### config.mk
export PLATFORM = asap7
export DESIGN_NAME = ped_request_conditioner_flat
export DESIGN_NICKNAME = d
export VERILOG_FILES = /design/src/rtl/ped_request_conditioner_pkg.sv /design/src/rtl/ped_request_conditioner_if.sv /design/src/rtl/ped_request_conditioner_sync_2ff.sv /design/src/rtl/ped_request_conditioner.sv /design/src/flat_wrapper.sv
export SDC_FILE = /design/constraint.sdc
export NUM_CORES = 1
export LEC_CHECK = 0
export ABC_CLOCK_PERIOD_IN_PS = 220
export BUFFER_PORTS_ARGS = -buffer_cell BUFx4_ASAP7_75t_R
export CORE_AREA = 3 3 7.1 7.3
export CORNER = BC
export CTS_CLUSTER_SIZE = 10
export DETAILED_ROUTE_END_ITERATION = 6
export DIE_AREA = 0 0 10.1 10.3
export PLACE_DENSITY = 0.81
export SYNTH_ARGS = -nofsm -noshare
export SYNTH_HDL_FRONTEND = slang
export SYNTH_SLANG_ARGS = --single-unit
### constraint.sdc
# times in ps, capacitances in fF
create_clock -name clk_i -period 220 [get_ports clk_i]
set_input_delay 11 -clock clk_i [delete_from_list [all_inputs] [get_ports clk_i]]
set_output_delay 11 -clock clk_i [all_outputs]
set_load 5 [all_outputs]
### src/rtl/ped_request_conditioner_pkg.sv
// Shared types and defaults for the pedestrian request conditioner.
package ped_req_pkg;

  localparam int DEF_DEBOUNCE_CYCLES = 4;
  localparam int DEF_PRESS_W         = 3;

  // Fixed encodings so legacy code that stores the state as raw bits still decodes it.
  localparam logic [1:0] ST_IDLE       = 2'd0;
  localparam logic [1:0] ST_DB_PRESS   = 2'd1;
  localparam logic [1:0] ST_HELD       = 2'd2;
  localparam logic [1:0] ST_DB_RELEASE = 2'd3;

  typedef enum logic [1:0] {
    IDLE       = ST_IDLE,
    DB_PRESS   = ST_DB_PRESS,
    HELD       = ST_HELD,
    DB_RELEASE = ST_DB_RELEASE
  } state_t;

endpackage

### src/rtl/ped_request_conditioner_if.sv
// Button/request bundle between the push-button side and the conditioner.
interface ped_request_conditioner_if
  import ped_req_pkg::*;
#(
  parameter int PRESS_W = DEF_PRESS_W
);

  logic               btn_i;
  logic               ack_i;
  logic               req_o;
  logic               btn_db_o;
  logic [PRESS_W-1:0] press_cnt_o;

  modport master (output btn_i, ack_i, input req_o, btn_db_o, press_cnt_o);
  modport slave  (input btn_i, ack_i, output req_o, btn_db_o, press_cnt_o);

endinterface

### src/rtl/ped_request_conditioner_sync_2ff.sv
// Two-flop synchroniser for a single asynchronous bit, reset to 0.
module sync_2ff (
  input  logic clk_i,
  input  logic reset_ni,
  input  logic d_i,
  output logic q_o
);

  logic meta_q;
  logic sync_q;

  always_ff @(posedge clk_i or negedge reset_ni) begin
    if (!reset_ni) begin
      meta_q <= 1'b0;
      sync_q <= 1'b0;
    end else begin
      meta_q <= d_i;
      sync_q <= meta_q;
    end
  end

  assign q_o = sync_q;

endmodule

### src/rtl/ped_request_conditioner.sv
// Debounces the pedestrian button and turns each accepted press into a sticky
// request held until the light controller acknowledges it.
module ped_request_conditioner
  import ped_req_pkg::*;
#(
  parameter int DEBOUNCE_CYCLES = DEF_DEBOUNCE_CYCLES,
  parameter int DB_W            = $clog2(DEBOUNCE_CYCLES + 1),
  parameter int PRESS_W         = DEF_PRESS_W
) (
  input logic                      clk_i,
  input logic                      reset_ni,
  ped_request_conditioner_if.slave bus
);

  localparam logic [DB_W-1:0]    CNT_LAST  = DB_W'(DEBOUNCE_CYCLES - 1);
  localparam logic [PRESS_W-1:0] PRESS_MAX = '1;

  logic btn_s;

  sync_2ff u_btn_sync (
    .clk_i    (clk_i),
    .reset_ni (reset_ni),
    .d_i      (bus.btn_i),
    .q_o      (btn_s)
  );

  state_t             state_q, state_d;
  logic               clr_cnt, inc_cnt, set_req;
  logic [DB_W-1:0]    cnt_q, cnt_d;
  logic               req_q, req_d;
  logic [PRESS_W-1:0] press_q, press_d;

  // Control unit: the counter is cleared on every state change so each
  // debounce window starts from zero.
  always_comb begin
    state_d = state_q;
    clr_cnt = 1'b0;
    inc_cnt = 1'b0;
    set_req = 1'b0;
    unique case (state_q)
      IDLE: begin
        if (btn_s) begin
          state_d = DB_PRESS;
          clr_cnt = 1'b1;
        end
      end
      DB_PRESS: begin
        if (!btn_s) begin
          state_d = IDLE;
          clr_cnt = 1'b1;
        end else if (cnt_q == CNT_LAST) begin
          state_d = HELD;
          clr_cnt = 1'b1;
          set_req = 1'b1;
        end else begin
          inc_cnt = 1'b1;
        end
      end
      HELD: begin
        if (!btn_s) begin
          state_d = DB_RELEASE;
          clr_cnt = 1'b1;
        end
      end
      DB_RELEASE: begin
        if (btn_s) begin
          state_d = HELD;
          clr_cnt = 1'b1;
        end else if (cnt_q == CNT_LAST) begin
          state_d = IDLE;
          clr_cnt = 1'b1;
        end else begin
          inc_cnt = 1'b1;
        end
      end
      default: begin
        state_d = IDLE;
        clr_cnt = 1'b1;
      end
    endcase
  end

  // Datapath: a new press wins over a coincident ack so it is never lost.
  always_comb begin
    cnt_d   = cnt_q;
    req_d   = req_q;
    press_d = press_q;
    if (clr_cnt) begin
      cnt_d = '0;
    end else if (inc_cnt) begin
      cnt_d = cnt_q + DB_W'(1);
    end
    if (set_req) begin
      req_d = 1'b1;
      if (bus.ack_i) begin
        press_d = PRESS_W'(1);
      end else if (press_q != PRESS_MAX) begin
        press_d = press_q + PRESS_W'(1);
      end
    end else if (bus.ack_i) begin
      req_d   = 1'b0;
      press_d = '0;
    end
  end

  always_ff @(posedge clk_i or negedge reset_ni) begin
    if (!reset_ni) begin
      state_q <= IDLE;
      cnt_q   <= '0;
      req_q   <= 1'b0;
      press_q <= '0;
    end else begin
      state_q <= state_d;
      cnt_q   <= cnt_d;
      req_q   <= req_d;
      press_q <= press_d;
    end
  end

  assign bus.req_o       = req_q;
  assign bus.btn_db_o    = (state_q == HELD) || (state_q == DB_RELEASE);
  assign bus.press_cnt_o = press_q;

endmodule

### src/flat_wrapper.sv
// flat-port wrapper written by rule: the top's interface ports become plain ports
module ped_request_conditioner_flat import ped_req_pkg::*;
#(
  parameter int DEBOUNCE_CYCLES = DEF_DEBOUNCE_CYCLES,
  parameter int DB_W            = $clog2(DEBOUNCE_CYCLES + 1),
  parameter int PRESS_W         = DEF_PRESS_W
)
  (clk_i, reset_ni, bus_btn_i, bus_ack_i, bus_req_o, bus_btn_db_o, bus_press_cnt_o);
  ped_request_conditioner_if #(.PRESS_W(PRESS_W)) bus_i ();
  input logic clk_i;
  input logic reset_ni;
  input wire logic [$bits(bus_i.btn_i)-1:0] bus_btn_i;
  input wire logic [$bits(bus_i.ack_i)-1:0] bus_ack_i;
  output wire logic [$bits(bus_i.req_o)-1:0] bus_req_o;
  output wire logic [$bits(bus_i.btn_db_o)-1:0] bus_btn_db_o;
  output wire logic [$bits(bus_i.press_cnt_o)-1:0] bus_press_cnt_o;
  assign bus_i.btn_i = bus_btn_i;
  assign bus_i.ack_i = bus_ack_i;
  assign bus_req_o = bus_i.req_o;
  assign bus_btn_db_o = bus_i.btn_db_o;
  assign bus_press_cnt_o = bus_i.press_cnt_o;
  ped_request_conditioner #(.DEBOUNCE_CYCLES(DEBOUNCE_CYCLES), .DB_W(DB_W), .PRESS_W(PRESS_W)) u_core (.clk_i(clk_i), .reset_ni(reset_ni), .bus(bus_i));
endmodule
Word level (Yosys, flattened, before mapping)
Index checks and enable logic that the tools add are counted.
Cells by class
  div/mod/pow operators: 0
  multiply operators: 0
  bitwise operators: 0
  mux-type cells: 27
  magnitude comparators: 0
  add/subtract/negate cells: 2
  reduce and logical (&&, ||, !) cells: 7
  equality and inequality tests: 9
  shift-type cells: 0
Operators with widths (count)
  $mux 3: 6
  $mux 1: 12
  $mux 2: 6
  $pmux 2 s4: 1
  $add 3x1->3 const B: 2
  $ne 3x2->1 const B: 2
  $reduce_bool 2->1: 3
  $eq 2x2->1 const B: 2
  $ne 2x2->1 const B: 2
  $pmux 1 s4: 1
  $reduce_and 4->1: 1
  $eq 3x2->1 const B: 1
  $ne 3x3->1 const B: 1
  $eq 2x1->1 const B: 1
  $logic_not 2->1: 1
  $pmux 1 s2: 1
  $reduce_and 2->1: 1
  $logic_or 1x1->1: 1
Word-level totals
  bits in read-only memories: 0
  bits of input ports: 4
  RAM bits: 0
  output and inout bits: 5
  bits in registers: 11
  word-level logic and storage cells: 51
  latch bits: 0
  memories: 0

Depth between registers and ports, before layout
Gate-level depths: netlist of run 1.
  depth in word-level cells: 6
  gate-level depth with buffers: 5

By module
A second synthesis of run 1 with hierarchy kept.
Second synthesis, totals
  cells, all modules: 53
  area total of the unflattened synthesis: 7.873 um2
Modules (own cells, without submodules)
  ped_request_conditioner: instances 1, area each 6.926 um2, cells each 48
  sync_2ff: instances 1, area each 0.948 um2, cells each 5

Least setup slack after synthesis of run 1
Ideal clock, no wire load.
  kind: reg2reg
  from: register u_core.cnt_q[0]
  to: register u_core.press_q[1], in the netlist u_core.bus.press_cnt_o[1]
  stages on the path, launching flop included: 6
  setup slack: 47.7 ps
  clock period less this slack: 172.3 ps
  data required time: 214.1 ps
  arrival time: 166.3 ps
  path through: DFFASRHQNx1 OR2x2 OR5x1 BUFx3 OR3x1 OA211x2
On the way
  word-level cells in the longest chain between the ends: 6
RTL lines
  from (decl): line ped_request_conditioner.sv:29  | logic [DB_W-1:0] cnt_q, cnt_d;
  from (signal assigned): line ped_request_conditioner.sv:114  | cnt_q <= cnt_d;
  $eq 3x2->1 (*): line ped_request_conditioner.sv:51  | end else if (cnt_q == CNT_LAST) begin
  $mux 1 (*): line ped_request_conditioner.sv:51
  $mux 1 (*): line ped_request_conditioner.sv:48  | if (!btn_s) begin
  $mux 1 (*): line ped_request_conditioner.sv:40  | unique case (state_q)
  $reduce_bool 2->1 (no source line)
  $reduce_and 2->1 (no source line)
  to (signal assigned): line ped_request_conditioner.sv:116  | press_q <= press_d;
  to (decl): line ped_request_conditioner.sv:31  | logic [PRESS_W-1:0] press_q, press_d;
Every way passes the cells marked *; elsewhere a longest branch is shown, timed or not.
A chain may end at the register's enable or synchronous reset.

Final worst setup path of run 1
Ends and elaborated chain as after synthesis.

==> out/results.ini, run 1 <==
[floorplanning]
die_w_microns = 10.1
core_sq_um = 16.4
die_height_microns = 10.3
dieArea_sq_um = 104
io_pins = 9
num_rows = 15
start_util_pct = 46.3

[clock_tree]
hold_buffers = 5
clock_sinks = 11
cts_setup_buffers = 0
cts_tree = done
clock_path_buffers = 2
cts_inserted_buffers = 3
cts_max_level = 1
clk_pin_slew_worst_paths_ps = 15
cts_resized = 0
clock_latency_ps = 29
cts_root_buffer = BUFx2

[sta]
setup_viol = 0
hold_violations = 0
worst_clock_skew_ps = 1.56
rsz0062_at_grt = no
max_slew.worst_pin.slew_ps = 40.7
timing.fmax_mhz = 5580
drv_slew = 0
slew_headroom_pct = 87.3
timing.final.crit_share_pct = 81.5
finalSetupTns_ps = 0
min_period_ps = 179

[synthesis]
synth.most_common_cell = DFFASRHQNx1
synth_top_area_share_pct = 54.9
synth_seq_area_share_pct = 54.9
avgSynthCellArea_sq_um = 0.152
syn_inst = 50
async_flop_share_pct = 100
yosysTopAreaCell = DFFASRHQNx1
synth_top_cells_by_count = DFFASRHQNx1, INVx1, OAI21x1, OR3x1
ys_ff_latch = 11
yosys_warnings = 1
synth_area_leaders = DFFASRHQNx1, OAI21x1, INVx1
synthFlopType = DFFASRHQNx1
ys_types = 21
syn_area_sq_um = 7.60

[detailed_routing]
ant_nets = 0
wl_microns = 119
wl_m4_microns = 9
via_count = 468
wl_m3_microns = 55
drc = 0
drt_iter0_drc = 15
viasPerCell = 4.42
first_pass_iters = 2
wire_per_inst_microns = 1.12
wl_m2_microns = 46

[pwr]
p_switching_w = 0.0000875
power.internal_w = 0.000154
leakage_nw = 4.61
powerDensity_nw_per_um2 = 23400
power_frac_clock_pct = 20.3
switching_share_pct = 36.3
seqPwrFrac_pct = 39.8
pwr-share-comb_pct = 39.9
ir_worst_vdd_uv = 6970

[run]
maxCapViolations = 0

[worst_setup_path]
cp_slowest_cell = DFFASRHQNx1
reg2reg_depth = 4
critPathMaxStageDelay_ps = 52
worstPathArrival_ps = 204
critical_path_peak_fanout = 5
cp-end-kind = flop
path_class = flop to flop
critical_path.startpoint_type = flop
path_cells = OR2x2 > OR5x1 > OR3x1 > OA211x2
critPathRequiredTime_ps = 245

[place]
place_congestion = 0.462
place_area_sq_um = 9.64
numPortBuffers = 8
hpwl_microns = 98.4

[global_routing]
grt_first_pass_wirelength_microns = 201
grt_usage_pct = 1.56
grt_pass1_vias = 443
overflow = 0
grt_max_degree = 12

[final_layout]
stdcell_area_sq_um = 10.3
layout-drive-gt1-share_pct = 38.2
syn2layout_area_growth_pct = 35.5
fillerInstances = 97
nNetsFinal = 81
diodes = 0

[worst_hold_path]
hp-class = primary input to flop
whs_path_depth = 3

[run_status]
outcome = complete, no violations

-- flip-flops by register name, indices dropped and copies added, names as in the netlist --
signal,cells
u_core.cnt_q,3
u_core.u_btn_sync.meta_q,1
u_core.bus.press_cnt_o,3
u_core.state_q,2
u_core.u_btn_sync.q_o,1
u_core.bus.req_o,1
-- layout make-up --
class,instances,area [sq um],area share (%)
Clock buffer,4,0.292,2.83
Inverter,10,0.452,4.39
Multi-Input combinational cell,27,2.84,27.6
Sequential cell,11,4.17,40.5
Tap cell,30,0.875,8.50
Tie cell,11,0.481,4.67
Timing Repair Buffer,13,1.18,11.5
-- worst paths after layout --
path,endpoint,slack [ps],startpoint
min,u_core.bus.press_cnt_o[2]$_DFFE_PN0P_,5,bus_ack_i
max reg2reg,u_core.bus.press_cnt_o[1]$_DFFE_PN0P_,41,u_core.cnt_q[0]$_DFFE_PN0P_
min reg2reg,u_core.u_btn_sync.q_o$_DFF_PN0_,32,u_core.u_btn_sync.meta_q$_DFF_PN0_
max in group asynchronous,u_core.bus.press_cnt_o[2]$_DFFE_PN0P_,201,reset_ni
max,u_core.bus.press_cnt_o[1]$_DFFE_PN0P_,41,u_core.cnt_q[0]$_DFFE_PN0P_
min in group asynchronous,u_core.cnt_q[1]$_DFFE_PN0P_,8,reset_ni
-- metrics by stage --
step / hold WS, ps / utilization [%] / cells / power, W / worst slack (ps)
after floorplan: -5.90 / - / 60 / 0.000174 / 47.7
after global placement: 17.3 / 58.8 / 97 / 0.000191 / 44.9
after detailed placement: 17.4 / 58.8 / 97 / 0.000192 / 42.9
after CTS: 4.51 / 62.8 / 106 / 0.000242 / 40.1
after global routing: 4.46 / 62.8 / 106 / 0.000249 / 37.5
final: 4.56 / 62.8 / 106 / 0.000241 / 40.7
-- critical path, delay by kind of cell, from the launching register on --
family | cells | cell delay, ps
AND/OR/NAND/NOR | 3 | 99
flip-flops | 1 | 52
AO/OA/AOI/OAI | 1 | 24
-- cell usage in the layout, fill, tap and decap left out --
| cell type | n |
|---|---|
| AND2x2 | 3 |
| AND3x1 | 1 |
| AO21x1 | 1 |
| AOI21x1 | 1 |
| BUFx2 | 9 |
| BUFx4 | 8 |
| DFFASRHQNx1 | 11 |
| INVx1 | 9 |
| INVx2 | 1 |
| NAND2x1 | 3 |
| NOR2x1 | 1 |
| OA211x2 | 1 |
| OA21x2 | 1 |
| OAI21x1 | 4 |
| OR2x2 | 1 |
| OR3x1 | 4 |
| OR3x2 | 1 |
| OR4x2 | 1 |
| OR5x1 | 1 |
| TIEHIx1 | 11 |
| XNOR2x2 | 2 |
| XOR2x2 | 1 |
-- logic make-up after synthesis --
logic type	after synthesis	share of synthesized area, %
DFF	11	54.9
and+or+nand+nor	16	19.4
AOI/OAI and AO/OA	8	11.7
other	1	0.576
xor gates and xnor gates	3	6.33
buffers and inverters	11	7.10
-- power by group through the flow --
| stage | logic [W] | registers [W] | clock network (W) |
|---|---|---|---|
| final | 0.0000963 | 0.0000961 | 0.0000489 |
| after global routing | 0.000101 | 0.0000976 | 0.0000509 |
| after CTS | 0.0000966 | 0.0000963 | 0.0000496 |
| after detailed placement | 0.0000939 | 0.0000978 | 0 |
| after global placement | 0.0000935 | 0.0000972 | 0 |
| after floorplan | 0.0000787 | 0.0000956 | 0 |
-- routing by layer --
layer	vias to the layer above	part of all wire [%]	GRT usage (%)
M4	8	7.6	1.14
M3	9	46	2.52
M7	-	0	0
M6	0	0	0
M2	253	39	3.24
M5	0	6.7	0.874
M1	198	-	-
(Power assumes the default switching activity.)
==> run 2: changes to the inputs <==
--- a/config.mk
+++ b/config.mk
@@ -5,14 +5,14 @@
 export SDC_FILE = /design/constraint.sdc
 export NUM_CORES = 1
 export LEC_CHECK = 0
-export ABC_CLOCK_PERIOD_IN_PS = 220
+export ABC_CLOCK_PERIOD_IN_PS = 150
 export BUFFER_PORTS_ARGS = -buffer_cell BUFx4_ASAP7_75t_R
 export CORE_AREA = 3 3 7.1 7.3
 export CORNER = BC
 export CTS_CLUSTER_SIZE = 10
 export DETAILED_ROUTE_END_ITERATION = 6
 export DIE_AREA = 0 0 10.1 10.3
-export PLACE_DENSITY = 0.81
+export PLACE_DENSITY = 0.83
 export SYNTH_ARGS = -nofsm -noshare
 export SYNTH_HDL_FRONTEND = slang
 export SYNTH_SLANG_ARGS = --single-unit
==> constraint.sdc (replaced) <==
# times in ps, capacitances in fF
create_clock -name clk_i -period 150 [get_ports clk_i]
set_input_delay 7.5 -clock clk_i [delete_from_list [all_inputs] [get_ports clk_i]]
set_output_delay 7.5 -clock clk_i [all_outputs]
set_load 5 [all_outputs]
==> run 2 against run 1 <==
Compared with the run above:
- the run now ends with negative setup slack unresolved
- largest power group unchanged
- global-route usage up 0.26 points
- highest routed layer unchanged
- sequential share of layout area shrank 3.2 points
- critical path depth stayed put
- wire length is 19% higher
- setup slack worse by 49 ps
- critical endpoint unchanged
==> out/results.ini, run 2 (synthesis gave the netlist of run 1 again) <==
[sta]
setup_viol = 4  ; was 0
drv_slew = 0  ; unchanged
timing.final.crit_share_pct = 106  ; was 81.5%
worst_slack_ps = -8.27  ; was 40.7 ps
max_slew.worst_pin.slew_ps = 41.4  ; was 40.7 ps
rsz0062_at_grt = yes  ; was no
slew_headroom_pct = 87.1  ; was 87.3%
timing.fmax_mhz = 6320  ; was 5580 MHz
hold_violations = 0  ; unchanged
worst_clock_skew_ps = 1.55  ; was 1.56 ps
min_period_ps = 158  ; was 179 ps

[detailed_routing]
wl_m3_microns = 78  ; was 55 microns
wl_m2_microns = 48  ; was 46 microns
wl_m4_microns = 8  ; was 9 microns
drt_iter0_drc = 13  ; was 15
first_pass_iters = 4  ; was 2
viasPerCell = 4.55  ; was 4.42
wl_microns = 142  ; was 119 microns
ant_nets = 0  ; unchanged
wire_per_inst_microns = 1.22  ; was 1.12 microns
drc = 0  ; unchanged
via_count = 528  ; was 468

[global_routing]
grt_pass1_vias = 560  ; was 443
grt_max_degree = 12  ; unchanged
grt_first_pass_wirelength_microns = 234  ; was 201 microns
grt-busiest-layer = M3  ; was M2
globalRoutem4Util_pct = 1.18  ; was 1.14%
grt_use_m2_pct = 2.87  ; was 3.24%
use_m3_pct = 3.69  ; was 2.52%
grt_usage_pct = 1.83  ; was 1.56%
overflow = 0  ; unchanged

[final_layout]
nNetsFinal = 91  ; was 81
layout-drive-gt1-share_pct = 45.3  ; was 38.2%
syn2layout_area_growth_pct = 47.0  ; was 35.5%
diodes = 0  ; unchanged
fillerInstances = 86  ; was 97
final_cell_mix = DFFASRHQNx1, TIEHIx1, BUFx3, INVx1, BUFx2  ; was DFFASRHQNx1, TIEHIx1, INVx1, BUFx2, BUFx4

[place]
hpwl_microns = 114  ; was 98.4 microns
numPortBuffers = 8  ; unchanged
dpl_worst_slack_ps = -6.13  ; was 42.9 ps
place_congestion = 0.484  ; was 0.462

[worst_setup_path]
critPathMaxStageDelay_ps = 44  ; was 52 ps
worstPathArrival_ps = 185  ; was 204 ps
path_class = flop to flop  ; unchanged
critical_path.startpoint_type = flop  ; unchanged
critical_path_peak_fanout = 4  ; was 5
path_delay_family = simple AND/OR/NAND/NOR gates  ; unchanged
crit_buf_inv = 0  ; unchanged
path_cells = OR2x2 > OR5x1 > OR3x1 > OA211x2  ; unchanged
cp_slowest_cell = DFFASRHQNx1  ; unchanged
critPathRequiredTime_ps = 177  ; was 245 ps
cp-end-kind = flop  ; unchanged

[floorplanning]
io_pins = 9  ; unchanged
die_w_microns = 10.1  ; unchanged
dieArea_sq_um = 104  ; unchanged
start_util_pct = 46.3  ; unchanged
num_rows = 15  ; unchanged
core_sq_um = 16.4  ; unchanged
die_height_microns = 10.3  ; unchanged

[pwr]
p_switching_w = 0.000141  ; was 0.0000875 W
power.internal_w = 0.000268  ; was 0.000154 W
ir_worst_vdd_uv = 7920  ; was 6970 uV
switching_share_pct = 34.4  ; was 36.3%
power_frac_clock_pct = 17.7  ; was 20.3%
leakage_nw = 5.59  ; was 4.61 nW
pwr-share-comb_pct = 51.1  ; was 39.9%
powerDensity_nw_per_um2 = 36600  ; was 23400 nW/um^2
seqPwrFrac_pct = 31.2  ; was 39.8%
fin_total_pwr_w = 0.000408  ; was 0.000241 W

[clock_tree]
cts_max_level = 1  ; unchanged
clock_latency_ps = 29  ; about the same
clk_pin_slew_worst_paths_ps = 16  ; was 15 ps
clock_path_buffers = 2  ; unchanged
cts_root_buffer = BUFx2  ; unchanged
cts_inserted_buffers = 3  ; unchanged
clock_sinks = 11  ; unchanged
cts_tree = done  ; unchanged
cts_resized = 0  ; unchanged

[run]
maxCapViolations = 0  ; unchanged

[worst_hold_path]
hp-class = primary input to flop  ; unchanged

[run_status]
violations = negative setup slack
outcome = complete, but fails checks  ; was complete, no violations

[run 2: cell count changes in the layout (fill, tap and decap cells not counted)]
| cell | previous run | this run |
|---|---|---|
| BUFx3 | 0 | 10 |
[run 2: final timing paths]
check / startpoint / end / slack (ps) / cells past startpoint
setup / recovery: u_core.cnt_q[0]$_DFFE_PN0P_ / u_core.bus.press_cnt_o[1]$_DFFE_PN0P_ / -8 / 4
hold / removal: bus_ack_i / u_core.bus.press_cnt_o[2]$_DFFE_PN0P_ / 2 / 3
min in group asynchronous: reset_ni / u_core.bus.press_cnt_o[0]$_DFFE_PN0P_ / 4 / 3
setup reg to reg: u_core.cnt_q[0]$_DFFE_PN0P_ / u_core.bus.press_cnt_o[1]$_DFFE_PN0P_ / -8 / 4
max in group asynchronous: reset_ni / u_core.cnt_q[1]$_DFFE_PN0P_ / 135 / 3
hold reg to reg: u_core.u_btn_sync.meta_q$_DFF_PN0_ / u_core.u_btn_sync.q_o$_DFF_PN0_ / 32 / 1
[run 2: timing repair]
action / 4_1_cts / 5_1_grt
endpoints found under the setup margin: 4 / 4
setup buffers: 2 / 0
pin swaps: 0 / 0
hold buffers: 5 / 0
endpoints found under the hold margin: 14 / 0
[run 2: worst register-to-register path, stage delays in order (launching register included)]
cell and delay [ps]:
DFFASRHQNx1 44, OR2x2 22, OR5x1 39, OR3x1 27, OA211x2 24
[run 2: final cells by class]
| type | instances | area [sq um] | area share (%) |
|---|---|---|---|
| clock buffer | 4 | 0.292 | 2.61 |
| inverter | 10 | 0.452 | 4.05 |
| multi-input combinational | 27 | 2.84 | 25.5 |
| timing repair buffer | 23 | 2.06 | 18.4 |
| tie | 11 | 0.481 | 4.31 |
| tap | 30 | 0.875 | 7.83 |
| sequential | 11 | 4.17 | 37.3 |
[run 2: metal layers]
| metal | share of wire [%] | vias up |
|---|---|---|
| M5 | 4.9 | 0 |
| M2 | 34 | 289 |
| M6 | 0 | 0 |
| M7 | 0 | - |
| M3 | 55 | 13 |
| M1 | - | 218 |
| M4 | 5.6 | 8 |
[run 2: power groups by stage]
stage | Sequential [W] | Combinational [W] | Clock [W]
2_1_floorplan | 0.000140 | 0.000115 | 0
3_5_place_dp | 0.000130 | 0.000191 | 0
3_3_place_gp | 0.000129 | 0.000188 | 0
6_report | 0.000127 | 0.000209 | 0.0000724
4_1_cts | 0.000127 | 0.000209 | 0.0000718
5_1_grt | 0.000128 | 0.000217 | 0.0000760
[run 2: per-stage QoR]
step	utilization, %	hold WS (ps)	instances	area [sq um]	TNS, ps
2_1_floorplan	-	-9.40	60	8.03	-52.4
3_3_place_gp	63.0	13.9	105	10.3	-5.94
3_5_place_dp	63.0	13.9	105	10.3	-13.1
4_1_cts	68.1	1.31	116	11.2	-17.2
5_1_grt	68.1	1.75	116	11.2	-30.2
6_report	68.1	1.69	116	11.2	-19.9
==> run 3: changes to the inputs <==
--- a/config.mk
+++ b/config.mk
@@ -5,14 +5,15 @@
 export SDC_FILE = /design/constraint.sdc
 export NUM_CORES = 1
 export LEC_CHECK = 0
-export ABC_CLOCK_PERIOD_IN_PS = 150
+export ABC_CLOCK_PERIOD_IN_PS = 140
 export BUFFER_PORTS_ARGS = -buffer_cell BUFx4_ASAP7_75t_R
-export CORE_AREA = 3 3 7.1 7.3
+export CORE_MARGIN = 3
+export CORE_UTILIZATION = 35
 export CORNER = BC
 export CTS_CLUSTER_SIZE = 10
 export DETAILED_ROUTE_END_ITERATION = 6
-export DIE_AREA = 0 0 10.1 10.3
-export PLACE_DENSITY = 0.83
+export PLACE_DENSITY = 0.69
+export SKIP_LAST_GASP = 1
 export SYNTH_ARGS = -nofsm -noshare
 export SYNTH_HDL_FRONTEND = slang
 export SYNTH_SLANG_ARGS = --single-unit
==> constraint.sdc (replaced) <==
# times in ps, capacitances in fF
create_clock -name clk_i -period 140 [get_ports clk_i]
set_input_delay 7 -clock clk_i [delete_from_list [all_inputs] [get_ports clk_i]]
set_output_delay 7 -clock clk_i [all_outputs]
set_load 5 [all_outputs]
==> run 3 against run 2 <==
Compared with the run above:
- the flow still finishes with violations (negative setup slack)
- critical endpoint unchanged
- cell count up 4.3%
- sequential share of layout area down 1.0 points
- clock power up 6.6%
- critical path depth unchanged
- register-to-register slack worse by 9.9 ps
- non-clock buffer count up 3
- global-route usage down 0.24 points
- hold slack better by 2.6 ps
- cell area up 2.7%
- setup slack worse by 9.9 ps
==> out/results.ini, run 3 (synthesis gave the netlist of run 1 again) <==
[run_status]
outcome = complete, but fails checks  ; unchanged
violations = negative setup slack  ; unchanged

[pwr]
powerDensity_nw_per_um2 = 37800  ; was 36600 nW/um^2
ir_worst_vdd_uv = 11700  ; was 7920 uV
leakage_nw = 5.96  ; was 5.59 nW

[global_routing]
grt_usage_pct = 1.59  ; was 1.83%
grt_first_pass_wirelength_microns = 221  ; was 234 microns
grt_max_degree = 12  ; unchanged
overflow = 0  ; unchanged
grt_pass1_vias = 486  ; was 560

[clock_tree]
cts_inserted_buffers = 3  ; unchanged
cts_max_level = 1  ; unchanged
cts_root_buffer = BUFx2  ; unchanged
clk_pin_slew_worst_paths_ps = 16  ; about the same
clock_latency_ps = 29  ; about the same
clock_sinks = 11  ; unchanged
clock_path_buffers = 2  ; unchanged
cts_tree = done  ; unchanged

[detailed_routing]
viasPerCell = 4.52  ; was 4.55
drt_iter0_drc = 8  ; was 13
via_count = 547  ; was 528
ant_nets = 0  ; unchanged
first_pass_iters = 4  ; unchanged
drc = 0  ; unchanged
wire_per_inst_microns = 1.15  ; was 1.22 microns
wl_microns = 139  ; was 142 microns

[sta]
setup_viol = 7  ; was 4
max_slew.worst_pin.slew_ps = 39.9  ; was 41.4 ps
drv_slew = 0  ; unchanged
worst_slack_ps = -18.1  ; was -8.27 ps
worst_clock_skew_ps = 1.81  ; was 1.55 ps
timing.final.crit_share_pct = 113  ; was 106%
slew_headroom_pct = 87.5  ; was 87.1%
min_period_ps = 158  ; about the same
rsz0062_at_grt = yes  ; unchanged
hold_violations = 0  ; unchanged
timing.fmax_mhz = 6320  ; about the same
finalSetupTns_ps = -61.3  ; was -19.9 ps

[run]
maxCapViolations = 0  ; unchanged

[final_layout]
final_common_cell = BUFx3
nNetsFinal = 94  ; was 91
fillerInstances = 116  ; was 86
layout-drive-gt1-share_pct = 47.2  ; was 45.3%
diodes = 0  ; unchanged
final_cell_mix = BUFx3, DFFASRHQNx1, TIEHIx1, BUFx2, INVx1  ; was DFFASRHQNx1, TIEHIx1, BUFx3, INVx1, BUFx2
layoutNonFillerInstCount = 121  ; was 116
syn2layout_area_growth_pct = 51.1  ; was 47.0%

[worst_setup_path]
path_class = flop to flop  ; unchanged
critical_path.startpoint_type = flop  ; unchanged
cp_slowest_cell = DFFASRHQNx1  ; unchanged
critical_path_peak_fanout = 5  ; was 4
worstPathArrival_ps = 184  ; was 185 ps
critPathRequiredTime_ps = 166  ; was 177 ps
cp-end-kind = flop  ; unchanged
critPathMaxStageDelay_ps = 44  ; about the same
path_cells = OR2x2 > OR5x1 > OR3x1 > OA211x2  ; unchanged

[place]
placedCellCount = 107  ; was 105
numPortBuffers = 8  ; unchanged
hpwl_microns = 110  ; was 114 microns
place_congestion = 0.472  ; was 0.484

[floorplanning]
die_height_microns = 10.7  ; was 10.3 microns
dieArea_sq_um = 114  ; was 104 sq um
io_pins = 9  ; unchanged
die_w_microns = 10.7  ; was 10.1 microns
core_sq_um = 19.8  ; was 16.4 sq um
num_rows = 16  ; was 15
start_util_pct = 38.3  ; was 46.3%

[worst_hold_path]
hp-class = primary input to flop  ; unchanged

-- run 3: layout make-up --
class / instances / area [sq um] / area share (%)
Clock buffer: 4 / 0.292 / 2.54
Inverter: 10 / 0.452 / 3.94
Multi-Input combinational cell: 27 / 2.84 / 24.8
Sequential cell: 11 / 4.17 / 36.3
Tap cell: 32 / 0.933 / 8.13
Tie cell: 11 / 0.481 / 4.19
Timing Repair Buffer: 26 / 2.30 / 20.1
-- run 3: metrics by stage --
step	total power, W	instance area, sq um	utilization, %	setup WS, ps	hold slack (ps)
4_1_cts	0.000435	11.3	57.1	-21.0	0.0762
6_report	0.000434	11.5	57.9	-18.1	4.27
3_5_place_dp	0.000343	10.4	52.4	-22.1	13.4
5_1_grt	0.000450	11.5	57.9	-21.0	3.01
2_1_floorplan	0.000273	8.03	-	-29.1	-9.90
3_3_place_gp	0.000341	10.4	52.4	-18.9	13.3
-- run 3: worst paths after layout --
kind / startpoint / to / slack, ps / depth (start not counted)
worst max-delay path: u_core.cnt_q[0]$_DFFE_PN0P_ / u_core.bus.press_cnt_o[1]$_DFFE_PN0P_ / -18 / 4
worst min-delay path: bus_btn_i / u_core.u_btn_sync.meta_q$_DFF_PN0_ / 4 / 3
worst max register to register: u_core.cnt_q[0]$_DFFE_PN0P_ / u_core.bus.press_cnt_o[1]$_DFFE_PN0P_ / -18 / 4
worst min register to register: u_core.u_btn_sync.meta_q$_DFF_PN0_ / u_core.u_btn_sync.q_o$_DFF_PN0_ / 32 / 1
max in group asynchronous: reset_ni / u_core.bus.press_cnt_o[0]$_DFFE_PN0P_ / 125 / 3
min in group asynchronous: reset_ni / u_core.bus.press_cnt_o[1]$_DFFE_PN0P_ / 5 / 3
-- run 3: power by group --
part           internal [W]  switching (W)  leakage [nW]
registers          0.000120      0.0000155          1.18
clock network     0.0000379      0.0000393         0.174
logic              0.000126      0.0000949          4.61
-- run 3: what timing repair did --
item,4_1_cts,5_1_grt
setup buffers,3,1
pin swaps,10,3
setup endpoints to repair,7,8
resized for setup,0,0
hold endpoints to repair,14,1
hold buffers,5,1
-- run 3: layer usage --
layer	GRT usage (%)	part of all wire, %	wire, microns	vias up
M1	-	-	-	224
M2	2.77	36	50	292
M3	3.18	48	67	22
M4	1.28	7.9	11	9
M5	0.539	7.2	10	0
M6	0	0	0	0
M7	0	0	0	-
-- run 3: critical path, delay by kind of cell (launching register included) --
family,cells,cell delay [ps]
AND/OR/NAND/NOR,3,87
flip-flops,1,44
AO/OA/AOI/OAI,1,23
